[src/rtl/seg_pkg.sv]
`default_nettype none
// ============================================================================
// Module      : seg_pkg
// Description : Shared constants and types for the multiplexed seven-segment
//               scanner: hex-to-segment table, segment bit positions, the
//               per-digit register record and the blink phase encoding.
// Ports       : none (package)
// Revision    : 1.0  initial release
// ============================================================================
package seg_pkg;

    // Segment bit positions inside the 8-bit pattern {a,b,c,d,e,f,g,dp}.
    localparam int SEG_A_BIT  = 7;
    localparam int SEG_B_BIT  = 6;
    localparam int SEG_C_BIT  = 5;
    localparam int SEG_D_BIT  = 4;
    localparam int SEG_E_BIT  = 3;
    localparam int SEG_F_BIT  = 2;
    localparam int SEG_G_BIT  = 1;
    localparam int SEG_DP_BIT = 0;

    localparam logic [7:0] SEG_ALL_OFF = 8'h00;

    // Active-high a..g patterns, entry n occupies bits [8n+7:8n].
    // Listed from F (most significant) down to 0.
    localparam logic [127:0] HEX_SEG_TABLE = {
        8'h8E, 8'h9E, 8'h7A, 8'h9C,   // F E d C
        8'h3E, 8'hEE, 8'hE6, 8'hFE,   // b A 9 8
        8'hE0, 8'hBE, 8'hB6, 8'h66,   // 7 6 5 4
        8'hF2, 8'hDA, 8'h60, 8'hFC    // 3 2 1 0
    };

    // Blink phase: HIDE darkens every digit whose blink_mask bit is set.
    typedef enum logic {
        BLINK_SHOW = 1'b0,
        BLINK_HIDE = 1'b1
    } blink_phase_e;

    // One entry of the digit register file.
    typedef struct packed {
        logic [3:0] value;
        logic       dp;
        logic       blank;
    } digit_t;

    function automatic logic [7:0] hex_to_seg(input logic [3:0] value);
        return HEX_SEG_TABLE[{value, 3'b000} +: 8];
    endfunction

endpackage
`default_nettype wire

[src/rtl/seg_hex_decode.sv]
`default_nettype none
// ============================================================================
// Module      : seg_hex_decode
// Description : Combinational hex digit to active-high segment pattern.
// Ports       : value   in  4  hex value 0-F
//               dp      in  1  decimal point, ORed into bit 0
//               pattern out 8  {a,b,c,d,e,f,g,dp}, active high
// Revision    : 1.0  initial release
// ============================================================================
module seg_hex_decode
    import seg_pkg::*;
(
    input  logic [3:0] value,
    input  logic       dp,
    output logic [7:0] pattern
);

    always_comb begin
        pattern             = hex_to_seg(value);
        pattern[SEG_DP_BIT] = pattern[SEG_DP_BIT] | dp;
    end

endmodule
`default_nettype wire

[src/rtl/seg_scan_display.sv]
`default_nettype none
// ============================================================================
// Module      : seg_scan_display
// Description : Time-multiplexed seven-segment display scanner with a digit
//               register file, PWM brightness, per-digit blinking and
//               leading-zero suppression.
// Ports       : clk          in   1     clock, all state on posedge
//               rst_n        in   1     asynchronous active-low reset
//               wr_en        in   1     digit register write strobe
//               wr_addr      in   AW    digit index, 0 = rightmost
//               wr_data      in   4     hex value
//               wr_dp        in   1     decimal point of addressed digit
//               wr_blank     in   1     force addressed digit dark
//               lz_suppress  in   1     leading-zero suppression enable
//               blink_mask   in   N     per-digit blink enable
//               brightness   in   4     duty level 0 (off) .. 15 (max)
//               seg          out  8     registered segments {a..g,dp}
//               way          out  N     registered one-hot digit enable
//               frame_tick   out  1     pulse at each scan-frame wrap
// Revision    : 1.0  initial release
// ============================================================================
module seg_scan_display
    import seg_pkg::*;
#(
    parameter int NUM_DIGITS   = 4,
    parameter int SLOT_W       = 10,
    parameter int BLINK_FRAMES = 64,
    parameter bit SEG_ACT_LOW  = 1'b0,
    parameter bit WAY_ACT_LOW  = 1'b0,
    localparam int AW          = (NUM_DIGITS > 1) ? $clog2(NUM_DIGITS) : 1
)(
    input  logic                  clk,
    input  logic                  rst_n,
    input  logic                  wr_en,
    input  logic [AW-1:0]         wr_addr,
    input  logic [3:0]            wr_data,
    input  logic                  wr_dp,
    input  logic                  wr_blank,
    input  logic                  lz_suppress,
    input  logic [NUM_DIGITS-1:0] blink_mask,
    input  logic [3:0]            brightness,
    output logic [7:0]            seg,
    output logic [NUM_DIGITS-1:0] way,
    output logic                  frame_tick
);

    localparam int                    FW         = (BLINK_FRAMES > 1) ? $clog2(BLINK_FRAMES) : 1;
    localparam logic [AW-1:0]         IDX_LAST   = AW'(NUM_DIGITS - 1);
    localparam logic [FW-1:0]         FRAME_LAST = FW'(BLINK_FRAMES - 1);
    localparam logic [7:0]            SEG_POL    = {8{SEG_ACT_LOW}};
    localparam logic [NUM_DIGITS-1:0] WAY_POL    = {NUM_DIGITS{WAY_ACT_LOW}};
    localparam digit_t                DIGIT_RST  = '{value: 4'h0, dp: 1'b0, blank: 1'b1};

    // ------------------------------------------------------------------
    // State
    // ------------------------------------------------------------------
    logic [SLOT_W-1:0]     cnt_q,        cnt_d;
    logic [AW-1:0]         idx_q,        idx_d;
    logic [FW-1:0]         frame_cnt_q,  frame_cnt_d;
    blink_phase_e          blink_q,      blink_d;
    digit_t                digit_q [NUM_DIGITS];
    digit_t                digit_d [NUM_DIGITS];
    logic [7:0]            seg_q,        seg_d;
    logic [NUM_DIGITS-1:0] way_q,        way_d;
    logic                  frame_tick_q, frame_tick_d;

    // ------------------------------------------------------------------
    // Scan timing: slot counter, digit index, frame and blink counters
    // ------------------------------------------------------------------
    logic cnt_wrap;
    logic frame_wrap;

    always_comb begin
        cnt_wrap     = &cnt_q;
        frame_wrap   = cnt_wrap && (idx_q == IDX_LAST);

        cnt_d        = cnt_q + SLOT_W'(1);
        idx_d        = idx_q;
        frame_cnt_d  = frame_cnt_q;
        blink_d      = blink_q;
        frame_tick_d = frame_wrap;

        if (cnt_wrap) begin
            idx_d = (idx_q == IDX_LAST) ? '0 : idx_q + AW'(1);
        end

        if (frame_wrap) begin
            if (frame_cnt_q == FRAME_LAST) begin
                frame_cnt_d = '0;
                blink_d     = (blink_q == BLINK_SHOW) ? BLINK_HIDE : BLINK_SHOW;
            end else begin
                frame_cnt_d = frame_cnt_q + FW'(1);
            end
        end
    end

    // ------------------------------------------------------------------
    // Digit register file
    // ------------------------------------------------------------------
    logic addr_ok;

    always_comb begin
        // Out-of-range addresses only exist when NUM_DIGITS is not a power of two.
        addr_ok = (32'(wr_addr) < NUM_DIGITS);
        for (int i = 0; i < NUM_DIGITS; i++) begin
            digit_d[i] = digit_q[i];
            if (wr_en && addr_ok && (32'(wr_addr) == i)) begin
                digit_d[i] = '{value: wr_data, dp: wr_dp, blank: wr_blank};
            end
        end
    end

    // ------------------------------------------------------------------
    // Leading-zero detection: a digit qualifies when it and every digit
    // to its left hold value 0 with no dp and no blank. Digit 0 always shows.
    // ------------------------------------------------------------------
    logic [NUM_DIGITS-1:0] lz_dark;

    always_comb begin
        logic zero_run;
        lz_dark  = '0;
        zero_run = 1'b1;
        for (int i = NUM_DIGITS - 1; i >= 0; i--) begin
            zero_run = zero_run && (digit_q[i].value == 4'h0) &&
                       !digit_q[i].dp && !digit_q[i].blank;
            if (i != 0) begin
                lz_dark[i] = zero_run;
            end
        end
    end

    // ------------------------------------------------------------------
    // Scan path: pick the current digit, decode, gate, apply polarity
    // ------------------------------------------------------------------
    digit_t     cur_digit;
    logic [7:0] hex_pattern;
    logic [3:0] duty_top;
    logic       duty_on;
    logic       dark;

    assign cur_digit = digit_q[idx_q];

    seg_hex_decode u_hex_decode (
        .value   (cur_digit.value),
        .dp      (cur_digit.dp),
        .pattern (hex_pattern)
    );

    always_comb begin
        duty_top = cnt_q[SLOT_W-1 -: 4];
        // top == 0 keeps every slot dark for its first sixteenth so the
        // previous digit's segments cannot ghost onto the newly enabled one.
        duty_on  = (duty_top != 4'd0) && (duty_top <= brightness);

        dark = !duty_on
            || cur_digit.blank
            || (lz_suppress && lz_dark[idx_q])
            || ((blink_q == BLINK_HIDE) && blink_mask[idx_q]);

        // Polarity is folded in only at the register input.
        seg_d = (dark ? SEG_ALL_OFF : hex_pattern) ^ SEG_POL;
        way_d = (NUM_DIGITS'(1) << idx_q) ^ WAY_POL;
    end

    // ------------------------------------------------------------------
    // Registers
    // ------------------------------------------------------------------
    always_ff @(posedge clk or negedge rst_n) begin
        if (!rst_n) begin
            cnt_q        <= '0;
            idx_q        <= '0;
            frame_cnt_q  <= '0;
            blink_q      <= BLINK_SHOW;
            seg_q        <= SEG_ALL_OFF ^ SEG_POL;
            way_q        <= WAY_POL;
            frame_tick_q <= 1'b0;
            for (int i = 0; i < NUM_DIGITS; i++) begin
                digit_q[i] <= DIGIT_RST;
            end
        end else begin
            cnt_q        <= cnt_d;
            idx_q        <= idx_d;
            frame_cnt_q  <= frame_cnt_d;
            blink_q      <= blink_d;
            seg_q        <= seg_d;
            way_q        <= way_d;
            frame_tick_q <= frame_tick_d;
            for (int i = 0; i < NUM_DIGITS; i++) begin
                digit_q[i] <= digit_d[i];
            end
        end
    end

    assign seg        = seg_q;
    assign way        = way_q;
    assign frame_tick = frame_tick_q;

endmodule
`default_nettype wire

[config.mk]
export PLATFORM = ihp-sg13g2
export DESIGN_NAME = seg_scan_display
export DESIGN_NICKNAME = d
export VERILOG_FILES = /design/src/rtl/seg_pkg.sv /design/src/rtl/seg_hex_decode.sv /design/src/rtl/seg_scan_display.sv
export SDC_FILE = /design/constraint.sdc
export NUM_CORES = 1
export LEC_CHECK = 0
export BUFFER_PORTS_ARGS = -buffer_cell sg13g2_buf_4
export CORE_AREA = 20 20 120 123
export CTS_CLUSTER_DIAMETER = 120
export DETAILED_ROUTE_END_ITERATION = 10
export DIE_AREA = 0 0 140 143
export HOLD_SLACK_MARGIN = 0.03
export PLACE_DENSITY = 0.76
export SLEW_MARGIN = 25
export SYNTH_ARGS = -nofsm -noshare
export SYNTH_HDL_FRONTEND = slang
export SYNTH_HIERARCHICAL = 1
export SYNTH_SLANG_ARGS = --single-unit
[constraint.sdc]
create_clock -name clk -period 1.8 [get_ports clk]
set_input_delay 0.09 -clock clk [delete_from_list [all_inputs] [get_ports clk]]
set_output_delay 0.09 -clock clk [all_outputs]
set_load 0.01 [all_outputs]
[ihp-sg13g2_excerpts/config.mk]
# Excerpt of ihp-sg13g2/config.mk
# The design's config.mk overrides what is set with ?=.
export DONT_USE_CELLS += \
sg13g2_lgcp_1 \
sg13g2_sighold \
sg13g2_slgcp_1 \
sg13g2_dfrbp_2
export IO_PLACER_V ?= Metal2
export IO_PLACER_H ?= Metal3
export MIN_ROUTING_LAYER    ?= Metal2
export MAX_ROUTING_LAYER    ?= Metal5
[ihp-sg13g2_excerpts/tech.lef]
# Excerpt of ihp-sg13g2/lef/sg13g2_tech.lef
LAYER Metal2
  TYPE ROUTING ;
  DIRECTION VERTICAL ;
  PITCH 0.48 ;
  WIDTH 0.20 ;
END Metal2
LAYER Metal3
  TYPE ROUTING ;
  DIRECTION HORIZONTAL ;
  PITCH 0.42 ;
  WIDTH 0.20 ;
END Metal3
LAYER Metal4
  TYPE ROUTING ;
  DIRECTION VERTICAL ;
  PITCH 0.48 ;
  WIDTH 0.20 ;
END Metal4
LAYER Metal5
  TYPE ROUTING ;
  DIRECTION HORIZONTAL ;
  PITCH 0.42 ;
  WIDTH 0.20 ;
END Metal5
# Excerpt of ihp-sg13g2/lef/sg13g2_stdcell.lef
SITE CoreSite
  CLASS CORE ;
  SIZE 0.48 BY 3.78 ;
END CoreSite
[ihp-sg13g2_excerpts/setRC.tcl]
# Excerpt of ihp-sg13g2/setRC.tcl
# Resistance in kohm and capacitance in pF, per um of wire. Final timing uses extracted values instead.
set_layer_rc -layer Metal2 -resistance 2.53519E-03 -capacitance 1.69121E-04
set_layer_rc -layer Metal3 -resistance 1.54329E-03 -capacitance 1.82832E-04
set_layer_rc -layer Metal4 -resistance 6.31424E-04 -capacitance 1.66454E-04
set_layer_rc -layer Metal5 -resistance 6.84051E-04 -capacitance 8.57431E-05
set_wire_rc -signal -resistance 2.07259E-03 -capacitance 1.73072E-04
set_wire_rc -clock -resistance 2.48603E-03 -capacitance 1.44812E-04
[ihp-sg13g2_excerpts/cells.lib]
/* Excerpt of the cell library that the flow read, with its values unchanged. It holds, for a
   selection of cell families, the type with the most total area after synthesis (run 1). It also
   covers part of the worst setup path after synthesis (run 1). Delay tables are given for some arcs
   of that path. Of an arc's conditions, only those that set its delay on the path are kept.
   Everything else is left out. */
/* ihp-sg13g2/lib/sg13g2_stdcell_typ_1p20V_25C.lib */
library (sg13g2_stdcell_typ_1p20V_25C) {
  delay_model : table_lookup;
  capacitive_load_unit (1,pf);
  leakage_power_unit : "1pW";
  time_unit : "1ns";
  voltage_unit : "1V";
  nom_temperature : 25;
  nom_voltage : 1.2;
  operating_conditions (sg13g2_stdcell_typ_1p20V_25C) {
    process : 1;
    temperature : 25;
    voltage : 1.2;
  }
  lu_table_template (TIMING_DELAY_7x7ds1) {
    variable_1 : input_net_transition;
    variable_2 : total_output_net_capacitance;
  }
  cell (sg13g2_buf_16) {
    area : 45.36;
    pin (X) {
      direction : "output";
      function : "A";
      max_capacitance : 4.8;
      timing () {
        related_pin : "A";
        timing_sense : positive_unate;
        timing_type : combinational;
        cell_fall (TIMING_DELAY_7x7ds1) {
          index_1 ("0.0186, 0.0966, 0.174, 0.3294, 0.6408, 1.263, 2.5074");
          index_2 ("0.001, 0.3744, 0.624, 1.0368, 1.728, 2.88, 4.8");
          values ( \
            "0.0631229, 0.12956, 0.165312, 0.223308, 0.320019, 0.480939, 0.749005", \
            "0.100157, 0.167888, 0.203552, 0.261638, 0.358405, 0.519348, 0.78702", \
            "0.124746, 0.194519, 0.230303, 0.288416, 0.385101, 0.546034, 0.813954", \
            "0.160312, 0.234926, 0.270804, 0.328902, 0.425571, 0.586231, 0.854067", \
            "0.208986, 0.292811, 0.329244, 0.386726, 0.482565, 0.643289, 0.910704", \
            "0.26891, 0.367907, 0.406347, 0.464199, 0.560185, 0.719694, 0.985989", \
            "0.346639, 0.465055, 0.50836, 0.569306, 0.66554, 0.826143, 1.0922" \
          );
        }
      }
    }
    pin (A) {
      direction : "input";
      capacitance : 0.0170499;
    }
  }
  cell (sg13g2_dfrbpq_1) {
    area : 48.9888;
    cell_leakage_power : 510.516;
    pin (Q) {
      direction : "output";
      function : "IQ";
      max_capacitance : 0.3;
    }
    pin (CLK) {
      direction : "input";
      capacitance : 0.00276968;
    }
    pin (D) {
      direction : "input";
      capacitance : 0.00141962;
    }
    pin (RESET_B) {
      direction : "input";
      capacitance : 0.00508666;
    }
    ff (IQ,IQN) {
      clear : "RESET_B'";
      clocked_on : "CLK";
      next_state : "D";
    }
  }
  cell (sg13g2_mux2_1) {
    area : 18.144;
    cell_leakage_power : 246.339;
    pin (X) {
      direction : "output";
      function : "(!S*A0)+(S*A1)";
      max_capacitance : 0.3;
    }
    pin (A0) {
      direction : "input";
      capacitance : 0.00278055;
    }
    pin (A1) {
      direction : "input";
      capacitance : 0.00288461;
    }
    pin (S) {
      direction : "input";
      capacitance : 0.00505031;
    }
  }
  cell (sg13g2_mux4_1) {
    area : 38.1024;
    pin (X) {
      direction : "output";
      function : "(A0*(!S0*!S1))+(A1*(S0*!S1))+(A2*(!S0*S1))+(A3*(S0*S1))";
      max_capacitance : 0.3;
      timing () {
        related_pin : "S0";
        timing_sense : negative_unate;
        timing_type : combinational;
        when : "(A2 * !A3 * S1)";
        cell_fall (TIMING_DELAY_7x7ds1) {
          index_1 ("0.0186, 0.0966, 0.174, 0.3294, 0.6408, 1.263, 2.5074");
          index_2 ("0.001, 0.0234, 0.039, 0.0648, 0.108, 0.18, 0.3");
          values ( \
            "0.194835, 0.275779, 0.316005, 0.376246, 0.473544, 0.633285, 0.898353", \
            "0.234428, 0.315231, 0.355565, 0.416041, 0.513167, 0.672991, 0.938279", \
            "0.259685, 0.3404, 0.380296, 0.440952, 0.538142, 0.697789, 0.963171", \
            "0.296848, 0.377372, 0.417106, 0.477745, 0.574825, 0.734406, 0.999884", \
            "0.352369, 0.433161, 0.472763, 0.533236, 0.630368, 0.789764, 1.05485", \
            "0.432988, 0.514317, 0.554269, 0.61458, 0.711835, 0.871289, 1.13639", \
            "0.545097, 0.628162, 0.66899, 0.729649, 0.827378, 0.987331, 1.25271" \
          );
        }
      }
    }
    pin (A0) {
      direction : "input";
      capacitance : 0.0027824;
    }
    pin (A1) {
      direction : "input";
      capacitance : 0.00275974;
    }
    pin (A2) {
      direction : "input";
      capacitance : 0.00278105;
    }
    pin (A3) {
      direction : "input";
      capacitance : 0.00284281;
    }
    pin (S0) {
      direction : "input";
      capacitance : 0.00824878;
    }
    pin (S1) {
      direction : "input";
      capacitance : 0.00501805;
    }
  }
  cell (sg13g2_nor2b_2) {
    area : 12.7008;
    pin (Y) {
      direction : "output";
      function : "!(A+!B_N)";
      max_capacitance : 0.6;
      timing () {
        related_pin : "B_N";
        timing_sense : positive_unate;
        timing_type : combinational;
        cell_fall (TIMING_DELAY_7x7ds1) {
          index_1 ("0.0186, 0.0966, 0.174, 0.3294, 0.6408, 1.263, 2.5074");
          index_2 ("0.001, 0.0468, 0.078, 0.1296, 0.216, 0.36, 0.6");
          values ( \
            "0.0700496, 0.129777, 0.165906, 0.225027, 0.323606, 0.48757, 0.760409", \
            "0.10684, 0.167617, 0.203814, 0.262942, 0.361491, 0.525297, 0.798196", \
            "0.131482, 0.193655, 0.229943, 0.288948, 0.387458, 0.551188, 0.823979", \
            "0.167015, 0.232196, 0.268586, 0.327501, 0.425947, 0.58955, 0.86224", \
            "0.215332, 0.287361, 0.323522, 0.382323, 0.480558, 0.643812, 0.916196", \
            "0.274089, 0.357559, 0.395418, 0.454866, 0.552959, 0.715062, 0.986886", \
            "0.34411, 0.448151, 0.490401, 0.55192, 0.649445, 0.813403, 1.08365" \
          );
        }
      }
    }
    pin (A) {
      direction : "input";
      capacitance : 0.00567165;
    }
    pin (B_N) {
      direction : "input";
      capacitance : 0.00268047;
    }
  }
  cell (sg13g2_xnor2_1) {
    area : 14.5152;
    cell_leakage_power : 194.767;
    pin (Y) {
      direction : "output";
      function : "!(A^B)";
      max_capacitance : 0.3;
    }
    pin (A) {
      direction : "input";
      capacitance : 0.00562179;
    }
    pin (B) {
      direction : "input";
      capacitance : 0.00508831;
    }
  }
}
Word-level counts from Yosys, hierarchy flattened. Cells that the tools add are included.

$add $sub $neg: 3. Multiply operators: 0. Divide/modulo/power cells: 0. Order comparisons: 3. Equality and inequality tests: 5. Shifts and indexed selects: 2. Mux-type cells: 11. Bitwise gates (word level): 2. Reductions and logical operators: 33.

Operator list (number): 128-bit by 8-bit indexed part select with 8-bit output, first input constant (1); 6-bit two-way mux (3); 1-bit logical AND (16); 6-bit binary-select mux with 2-bit select (1); 4-bit zero test (3); 10-bit by 1-bit adder with 10-bit output, second input constant (1); 10-bit AND reduction (1); 8-bit two-way mux (1); 1-bit zero test (7); 6-bit by 1-bit adder with 6-bit output, second input constant (1); 2-bit equality test, second input constant (3); 6-bit equality test, second input constant (1); 1-bit binary-select mux with 2-bit select (2); 4-bit <= comparator (1); 4-bit nonzero test (1); 1-bit by 2-bit left shift with 4-bit output, first input constant (1); 3-bit >= comparator, second input constant (1); 1-bit logical OR (3); 2-bit by 3-bit less-than comparator with 1-bit output, second input constant (1); 1-bit two-way mux (3); 2-bit inverter with 3-bit output (1); 2-bit by 1-bit adder with 2-bit output, second input constant (1); 2-bit by 1-bit equality test with 1-bit output, second input constant (1); 2-bit zero test (1); 3 further kinds (3).

Register bits: 56. Bits in latches: 0. Bits in writable memories: 0. Bits in read-only memories: 0. Input bits: 20. Output and inout bits: 13. Logic and storage cells: 78. Memories kept: 0.

Longest topological paths before layout. Gate-level depths: netlist (run 1).

Word-level depth: 15. Gate-level depth with buffers: 8. Gate-level depth less buffers: 6.

Cells and area by module. The synthesis (run 1) kept the hierarchy.

Modules (own cells, without submodules): seg_scan_display (times used 1, cells each 200, area each 4430.7 um^2); seg_hex_decode (times used 1, cells each 37, area each 415.4 um^2).

Least setup slack after synthesis (run 1). Ideal clock, no wire load.

Path type: reg2reg. Start point: register idx_q[1]. End point: register seg_q[1] (netlist: seg[1]). Library setup time: 0.131 ns. Arrival time: 1.125 ns. Path slack: 0.544 ns. Stages on the path, launching flop included: 9. Path buffers: 2. Period minus slack after synthesis: 1.256 ns. Cells stage by stage: dfrbpq_1 buf_2 mux4_1 buf_16 nor2b_2 mux2_1 a22oi_1 inv_1 nor3_1.

RTL lines: start: declaration (RTL line seg_scan_display.sv:58) `logic [AW-1:0] idx_q, idx_d;`; start signal: assignment (RTL line seg_scan_display.sv:182) `idx_q <= idx_d;`; end signal: assignment (RTL line seg_scan_display.sv:174) `seg_q <= SEG_ALL_OFF ^ SEG_POL;`; end signal: assignment (RTL line seg_scan_display.sv:185) `seg_q <= seg_d;`; end: declaration (RTL line seg_scan_display.sv:63) `logic [7:0] seg_q, seg_d;`.

Final worst setup path (run 1).
Start point: register idx_q[1]. End point: register blink_q.

Cells in the longest elaborated chain, start to end: 3.

Ends and longest elaborated chain: 2-bit equality test (RTL line seg_scan_display.sv:75) `frame_wrap = cnt_wrap && (idx_q == IDX_LAST);`; 1-bit logical AND (RTL line seg_scan_display.sv:75); 2-bit AND reduction (no line); end signal: assignment (RTL line seg_scan_display.sv:184) `blink_q <= blink_d;`; end: declaration (RTL line seg_scan_display.sv:60) `blink_phase_e blink_q, blink_d;`.

No other way between the ends. A chain may end at the register's enable or synchronous reset.

Cells and area after synthesis (run 1), for the excerpt's cell types.
Instances and area: dfrbpq_1 (number 56, area 2743.4 um^2); mux2_1 (number 23, area 417.3 um^2); mux4_1 (number 5, area 190.5 um^2); xnor2_1 (number 13, area 188.7 um^2); buf_16 (number 1, area 45.4 um^2); nor2b_2 (number 2, area 25.4 um^2); types not in the excerpt (25) (number 137, area 1235.5 um^2); total (number 237, area 4846.1 um^2).

Cell delays on the worst setup path before layout (run 1). Ideal clock, no wire load.

Path type: reg2reg. Clock arrival at the launching flip-flop: 0.0000 ns.

Arcs: dfrbpq_1 (timing arc CLK to Q, transitions rise to rise, input slew 0.0000 ns, fanout 3, output load 0.0082 pF, arc delay 0.1682 ns, output arrival 0.1682 ns); buf_2 (timing arc A to X, transitions rise to rise, input slew 0.0448 ns, fanout 10, output load 0.0671 pF, arc delay 0.1676 ns, output arrival 0.3359 ns); mux4_1 (timing arc S0 to X, transitions rise to fall, input slew 0.1452 ns, fanout 1, output load 0.0168 pF, arc delay 0.3071 ns, output arrival 0.6430 ns); buf_16 (timing arc A to X, transitions fall to fall, input slew 0.0812 ns, fanout 10, output load 0.0301 pF, arc delay 0.0981 ns, output arrival 0.7411 ns); nor2b_2 (timing arc B_N to Y, transitions fall to fall, input slew 0.0237 ns, fanout 2, output load 0.0056 pF, arc delay 0.0784 ns, output arrival 0.8196 ns); mux2_1 (timing arc A1 to X, transitions fall to fall, input slew 0.0299 ns, fanout 1, output load 0.0029 pF, arc delay 0.1080 ns, output arrival 0.9275 ns); a22oi_1 (timing arc B1 to Y, transitions fall to rise, input slew 0.0352 ns, fanout 1, output load 0.0029 pF, arc delay 0.0749 ns, output arrival 1.0025 ns); inv_1 (timing arc A to Y, transitions rise to fall, input slew 0.0710 ns, fanout 1, output load 0.0030 pF, arc delay 0.0396 ns, output arrival 1.0420 ns); nor3_1 (timing arc A to Y, transitions fall to rise, input slew 0.0261 ns, fanout 1, output load 0.0014 pF, arc delay 0.0829 ns, output arrival 1.1249 ns).

Arrival time: 1.1249 ns. Required time: 1.6688 ns. Path slack: 0.5439 ns.

==> flow_summary.yaml, run 1 <==
power_and_ir_drop:
  leakagePower_nw: 302
  p_total_mw: 2.53
  p_per_area_nw_per_um2: 463
  irDropWorstVdd_uv: 5220
timing:
  rsz0062_at_grt: "false"
  layout_min_cycle_time_ps: 1440
  finalSetupViolations: 0
  fanout_violations: 0
  clock_skew_ps: 3.95
  fin_crit_sh_pct: 80.0
  tightestPinTransition_ps: 563
  finalHoldViolCount: 0
  relSlewSlack_pct: 77.6
  setup_tns_ps: 0
  finalMaxSlewViolations: 0
  max_freq_mhz: 694
worst_setup_path:
  startpoint_type: "register"
  slowest_stage: "dfrbpq_1"
  crit_chain: "buf_1, and4_1, and3_1, nand4_1, nor2_1, xor2_1"
  cp_top_family: "simple AND/OR/NAND/NOR gates"
  endpoint_kind: "register"
  cp_slowest_stage_delay_ps: 310
  crit_type: "register to register"
  crit_buf_inv: 1
  cp.required_ps: 1910
  crit_arrival_ps: 1550
  worstPathMaxFanout: 8
drt:
  post-route-drc-count: 0
  vias_per_cell: 6.31
  wl_per_cell_um: 25.3
  drt_iter0_drc: 115
  wl_um: 7260
  drtAntennaViolNets: 0
  drt_first_pass_iters: 4
  vias: 1810
logic_synthesis:
  syn_avg_cell_area_um2: 20.4
  ys_seq_area_share_pct: 56.6
  ys_warn_count: 4
  synth_top_cell_area_share_pct: 56.6
  ys.flop_type: "dfrbpq_1"
  yosysTopAreaCell: "dfrbpq_1"
  synth_cell_type_count: 31
  ys_top_cells_by_area: "dfrbpq_1, mux2_1, mux4_1"
  synth_cells: 237
  syn_area_um2: 4850
  syn_nets: 257
  ys_seq_elements: 56
floorplan:
  dieArea_um2: 20000
  fp-row-count: 26
  core_area_um2: 9810
  ios: 33
  die_h_um: 143
  nWellTaps: 0
  floorplan.initialDensity_pct: 49.4
  dieWidth_um: 140
clocking:
  clkLatencyLatePin_ps: 240
  cts_setup_buffers: 0
  cts.sinks: 56
  cts_root_buf: "buf_4"
  clk_pin_slew_ps: 50
  cts_tree: "built"
  htreeDepth: 3
  ctsResizeCount: 0
  cts_buffer_depth: 2
  numCtsBuffers: 9
place:
  hpwl_um: 5690
  port_buffers: 32
  place_congestion: 0.502
global_routing:
  grt_use_total_pct: 5.34
  busiest_layer: "Metal2"
  antenna_found_initial: 0
  grt_max_degree: 9
  metal2_usage_pct: 13.7
  grt_use_metal3_pct: 8.40
  grt.metal4_usage_pct: 0
  grt_pass1_vias: 1872
  grt_pass1_wl_um: 11700
  overflow: 0
finish:
  final_cell_mix: "dfrbpq_1, buf_4, inv_1, mux2_1, nand2_1"
  ff_latch_area_um2: 2740
  n_antenna_cell: 0
  nets: 309
  layout_commonest_cell: "dfrbpq_1"
  multi_input_area_um2: 1830
  fillers: 524
  area_growth_pct: 12.7
  layout-drive-gt1-share_pct: 16.0
outcome:
  status: "completed"
min_path:
  hold_class: "input port to register"
run:
  cap_violations: 0
report_power, final:
part	internal [mW]	switching (mW)
combinational	0.148	0.123
clock	0.184	0.245
sequential	1.78	0.0508
path summary, 6_finish.rpt:
check | to | from | slack (ps) | cells past startpoint
min | digit_q[13]$_DFFE_PN0P_ | wr_dp | 50 | 2
min in group asynchronous | frame_cnt_q[2]$_DFFE_PN0P_ | rst_n | 60 | 1
max in group asynchronous | seg[1]$_DFF_PN0_ | rst_n | 1250 | 3
min reg2reg | cnt_q[5]$_DFF_PN0_ | cnt_q[5]$_DFF_PN0_ | 280 | 1
max | blink_q$_DFFE_PN0P_ | idx_q[1]$_DFFE_PN0P_ | 360 | 6
max reg2reg | blink_q$_DFFE_PN0P_ | idx_q[1]$_DFFE_PN0P_ | 360 | 6
routing by layer:
metal   share of wire, %  wire [um]  vias to the layer above
Metal1                 -          -                      968
Metal2                52       3770                      813
Metal3                47       3380                       29
Metal4               1.5        108                        0
Metal5                 0          0                        -
kinds of logic after synthesis:
family                 Yosys count  share of synthesized area (%)
AO/OA/AOI/OAI                   18                           3.85
AND/OR/NAND/NOR                 84                           16.0
buffers and inverters           33                           5.58
flip-flops                      56                           56.6
multiplexers                    28                           12.5
XOR/XNOR                        18                           5.39
through the flow:
stage	hold slack [ps]	area [um^2]	worst slack [ps]	instances	utilization, %
floorplan	171	4850	544	237	-
global placement	261	5280	436	275	53.8
global route	35.3	5460	265	287	55.7
finish	53.0	5460	359	287	55.7
detailed placement	255	5280	381	275	53.8
CTS	42.9	5430	365	285	55.3
registers in the layout (all words and copies together), names as in the netlist:
register	flops
seg	8
way	4
cnt_q	10
idx_q	2
frame_tick	1
blink_q	1
frame_cnt_q	6
digit_q	24
what timing repair did:
action / in CTS / in global routing
endpoints found under the setup margin: 0 / 0
hold endpoints to repair: 2 / 4
hold buffers: 1 / 2
cells in the mapped netlist, types with 2 or more instances:
master and instances:
mux2_1 23, a221oi_1 3, inv_1 23, xor2_1 5
nand2b_1 8, buf_8 2, buf_1 6, nor2b_2 2
xnor2_1 13, and3_1 3, nand4_1 7, mux4_1 5
nand2_1 19, a21oi_1 3, nand3_1 5, nor3_1 15
nor4_1 5, nor2_1 9, dfrbpq_1 56, or2_1 2
nor2b_1 3, a22oi_1 4, o21ai_1 8
area by class of cell:
cell class	count	share of cell area, %
inverter	23	2.29
timing repair buffer	51	11.5
multi-input combinational	148	33.6
sequential	56	50.2
clock buffer	9	2.39
Power figures use the tool's default switching activity.
==> run 2: changes to the inputs <==
--- a/config.mk
+++ b/config.mk
@@ -5,13 +5,14 @@
 export SDC_FILE = /design/constraint.sdc
 export NUM_CORES = 1
 export LEC_CHECK = 0
+export ABC_AREA = 1
 export BUFFER_PORTS_ARGS = -buffer_cell sg13g2_buf_4
-export CORE_AREA = 20 20 120 123
+export CORE_AREA = 20 20 119 122
 export CTS_CLUSTER_DIAMETER = 120
 export DETAILED_ROUTE_END_ITERATION = 10
-export DIE_AREA = 0 0 140 143
+export DIE_AREA = 0 0 139 142
 export HOLD_SLACK_MARGIN = 0.03
-export PLACE_DENSITY = 0.76
+export PLACE_DENSITY = 0.78
 export SLEW_MARGIN = 25
 export SYNTH_ARGS = -nofsm -noshare
 export SYNTH_HDL_FRONTEND = slang
==> constraint.sdc (replaced) <==
create_clock -name clk -period 1.3 [get_ports clk]
set_input_delay 0.065 -clock clk [delete_from_list [all_inputs] [get_ports clk]]
set_output_delay 0.065 -clock clk [all_outputs]
set_load 0.01 [all_outputs]
==> run 2 against run 1 <==
Effect of this change: first-iteration DRC count grew 8.7%; critical endpoint is now seg[6]$_DFF_PN0_; via count is 15% higher; synthesized area decreased by 2.5%; die area is 1.4% lower; power is 39% higher; core utilization up 2.6 points; maximum frequency increased by 20%; highest routed layer unchanged.
==> flow_summary.yaml, run 2 <==
outcome:
  status: "completed"
power_and_ir_drop:
  p_per_area_nw_per_um2: 626
  leakagePower_nw: 287
  switchingPower_mw: 0.597
  combPwrFrac_pct: 9.8
  p_sw_share_pct: 16.9
  clkPwrFrac_pct: 19.1
  seq_power_share_pct: 71.1
  power.internal_mw: 2.93
  irDropWorstVdd_uv: 12300
  p_total_mw: 3.52
min_path:
  hold_depth: 3
  hold_class: "input port to register"
  whs_endpoint: "digit_q[17]$_DFFE_PN0P_"
  hp-start: "wr_data[3]"
logic_synthesis:
  syn_nets: 308
  yosysMostFrequentCell: "nand2_1"
  synthTopCellsByCount: "nand2_1, dfrbpq_1, o21ai_1"
  yosysTopAreaCell: "dfrbpq_1"
  synth_top_cell_area_share_pct: 58.0
  ys_seq_area_share_pct: 58.0
  synth_comb_area_leader: "simple AND/OR/NAND/NOR gates"
  synth-xor-area-share_pct: 3.99
  synth-simple-area-share_pct: 21.6
  ys.flop_type: "dfrbpq_1"
  ys_top_cells_by_area: "dfrbpq_1, nand2_1, o21ai_1"
  synth_cell_type_count: 22
  muxShareOfSynthArea_pct: 0
  ys_seq_elements: 56
  syn_avg_cell_area_um2: 16.4
  ys_warn_count: 4
  synth_compound_area_share_pct: 10.8
  syn_area_um2: 4730
  synth_cells: 288
finish:
  area_growth_pct: 19.1
  nets: 376
  final_cells: 361
  final_cell_mix: "nand2_1, dfrbpq_1, buf_4"
  layout-drive-gt1-share_pct: 18.3
  layout_commonest_cell: "nand2_1"
  largest_reg_flops: 24
  n_antenna_cell: 0
  finalInstanceArea_um2: 5630
  registers.top_by_ff_count: "digit_q"
global_routing:
  grt_max_degree: 9
  antenna_found_initial: 0
  grt_use_total_pct: 5.77
  overflow: 0
  grt_pass1_wl_um: 12900
  grt_pass1_vias: 2163
place:
  place_inst: 338
  port_buffers: 32
  place_congestion: 0.481
  placed_area_um2: 5320
  hpwl_um: 6100
drt:
  vias_per_cell: 5.79
  drt_iter0_drc: 125
  wl_metal3_um: 3330
  wl_per_cell_um: 21.4
  wl_um: 7730
  drt_first_pass_iters: 4
  wl_metal2_um: 4310
  vias: 2090
  drtAntennaViolNets: 0
  post-route-drc-count: 0
  metal4_length_um: 101
timing:
  finalMaxSlewViolations: 0
  fanout_violations: 0
  finalSetupViolations: 0
  rsz0062_at_grt: "true"
  clock_skew_ps: 6.46
  max_freq_mhz: 836
  finalHoldViolCount: 0
  fin_crit_sh_pct: 92.0
  layout_min_cycle_time_ps: 1200
  relSlewSlack_pct: 89.4
  tightestPinTransition_ps: 265
clocking:
  htreeDepth: 3
  cts_buffer_depth: 2
  cts_tree: "built"
  cts_root_buf: "buf_4"
  clkLatencyLatePin_ps: 240
  numCtsBuffers: 9
  clk_pin_slew_ps: 50
  cts.sinks: 56
worst_setup_path:
  rr_startpoint: "idx_q[0]$_DFFE_PN0P_"
  endpoint_kind: "register"
  cp.required_ps: 1420
  crit_type: "register to register"
  crit_arrival_ps: 1310
  cp_top_family: "simple AND/OR/NAND/NOR gates"
  worstPathMaxFanout: 5
  ff2ff_setup_slack_ps: 100
  cp_slowest_stage_delay_ps: 230
  crit_chain: "nor2_1, a22oi_1, nand3_1, buf_4, buf_1, nand3_1, nand2_1, nor2b_1, nor2_1, nor2b_1"
  slowest_stage: "dfrbpq_1"
  crit_buf_inv: 2
  worstReg2RegEnd: "seg[6]$_DFF_PN0_"
  startpoint_type: "register"
  r2r_cells: 10
floorplan:
  dieArea_um2: 19700
  fp-row-count: 26
  ios: 33
  dieWidth_um: 139
  core_area_um2: 9670
  die_h_um: 142
  nWellTaps: 0
  floorplan.initialDensity_pct: 48.9
run:
  cap_violations: 0
==> run 2: changes by cell type after synthesis, moves of 7 or more <==
cell / delta
mux2_1: -23
nand3_1: +10
o21ai_1: +32
a22oi_1: +7
nand2_1: +43
inv_1: +8
nor3_1: -14
nand2b_1: -8
nor2b_1: +9
==> run 2: final cells by class <==
type,instances,area (um^2)
Clock buffer,16,181
Fill cell,515,4040
Inverter,35,214
Multi-Input combinational cell,190,1730
Sequential cell,56,2750
Timing Repair Buffer,64,753
==> run 2: through the flow <==
| stage | hold WS, ps | util, % | setup TNS (ps) | setup WS (ps) |
|---|---|---|---|---|
| 2_1_floorplan | 146 | - | -30.4 | -12.6 |
| 3_3_place_gp | 235 | 55.0 | 0 | 16.1 |
| 3_5_place_dp | 243 | 55.0 | -159 | -44.9 |
| 4_1_cts | 34.5 | 57.8 | 0 | 1.06 |
| 5_1_grt | 33.7 | 58.2 | -1.71 | -1.71 |
| 6_report | 53.4 | 58.2 | 0 | 103 |
==> run 2: metal layers <==
| metal | share of wire, % | GRT usage [%] | vias to the layer above |
|---|---|---|---|
| Metal1 | - | - | 1129 |
| Metal2 | 56 | 15.2 | 927 |
| Metal3 | 43 | 8.78 | 34 |
| Metal4 | 1.3 | 0 | 0 |
| Metal5 | 0 | 0 | - |
==> run 2: how the worst max path moves through the flow <==
stage | from | depth (start not counted) | to
final | idx_q[0]$_DFFE_PN0P_ | 10 | seg[6]$_DFF_PN0_
after CTS | idx_q[0]$_DFFE_PN0P_ | 13 | seg[4]$_DFF_PN0_
after global routing | cnt_q[1]$_DFF_PN0_ | 7 | blink_q$_DFFE_PN0P_
after floorplan | cnt_q[0]$_DFF_PN0_ | 7 | frame_cnt_q[0]$_DFFE_PN0P_
after detailed placement | idx_q[0]$_DFFE_PN0P_ | 11 | seg[2]$_DFF_PN0_
after global placement | idx_q[0]$_DFFE_PN0P_ | 10 | seg[7]$_DFF_PN0_
==> run 2: power groups by stage <==
stage               clock [mW]  sequential (mW)  combinational, mW
floorplan                    0             2.51              0.215
global placement             0             2.54              0.304
finish                   0.672             2.51              0.346
CTS                      0.691             2.51              0.342
global route             0.748             2.51              0.381
detailed placement           0             2.54              0.318
==> run 2: cell families (layout without fill, tap and decap cells) <==
| kind of cell | after synthesis | in the layout |
|---|---|---|
| xor+xnor | 13 | 13 |
| flops | 56 | 56 |
| buf+inv | 42 | 115 |
| compound gates | 54 | 54 |
| simple gates | 123 | 123 |
==> run 2: worst register-to-register path, stage delays in order (launching register included) <==
cell	delay, ps
dfrbpq_1	230
nor2_1	180
a22oi_1	120
nand3_1	60
buf_4	110
buf_1	80
nand3_1	80
nand2_1	60
nor2b_1	40
nor2_1	50
nor2b_1	90
==> run 2: timing repair <==
item / CTS / global route
endpoints found under the setup margin: 5 / 9
setup buffers: 4 / 1
pin swaps: 0 / 1
hold buffers: 2 / 0
hold endpoints to repair: 9 / 0
resized for setup: 1 / 8
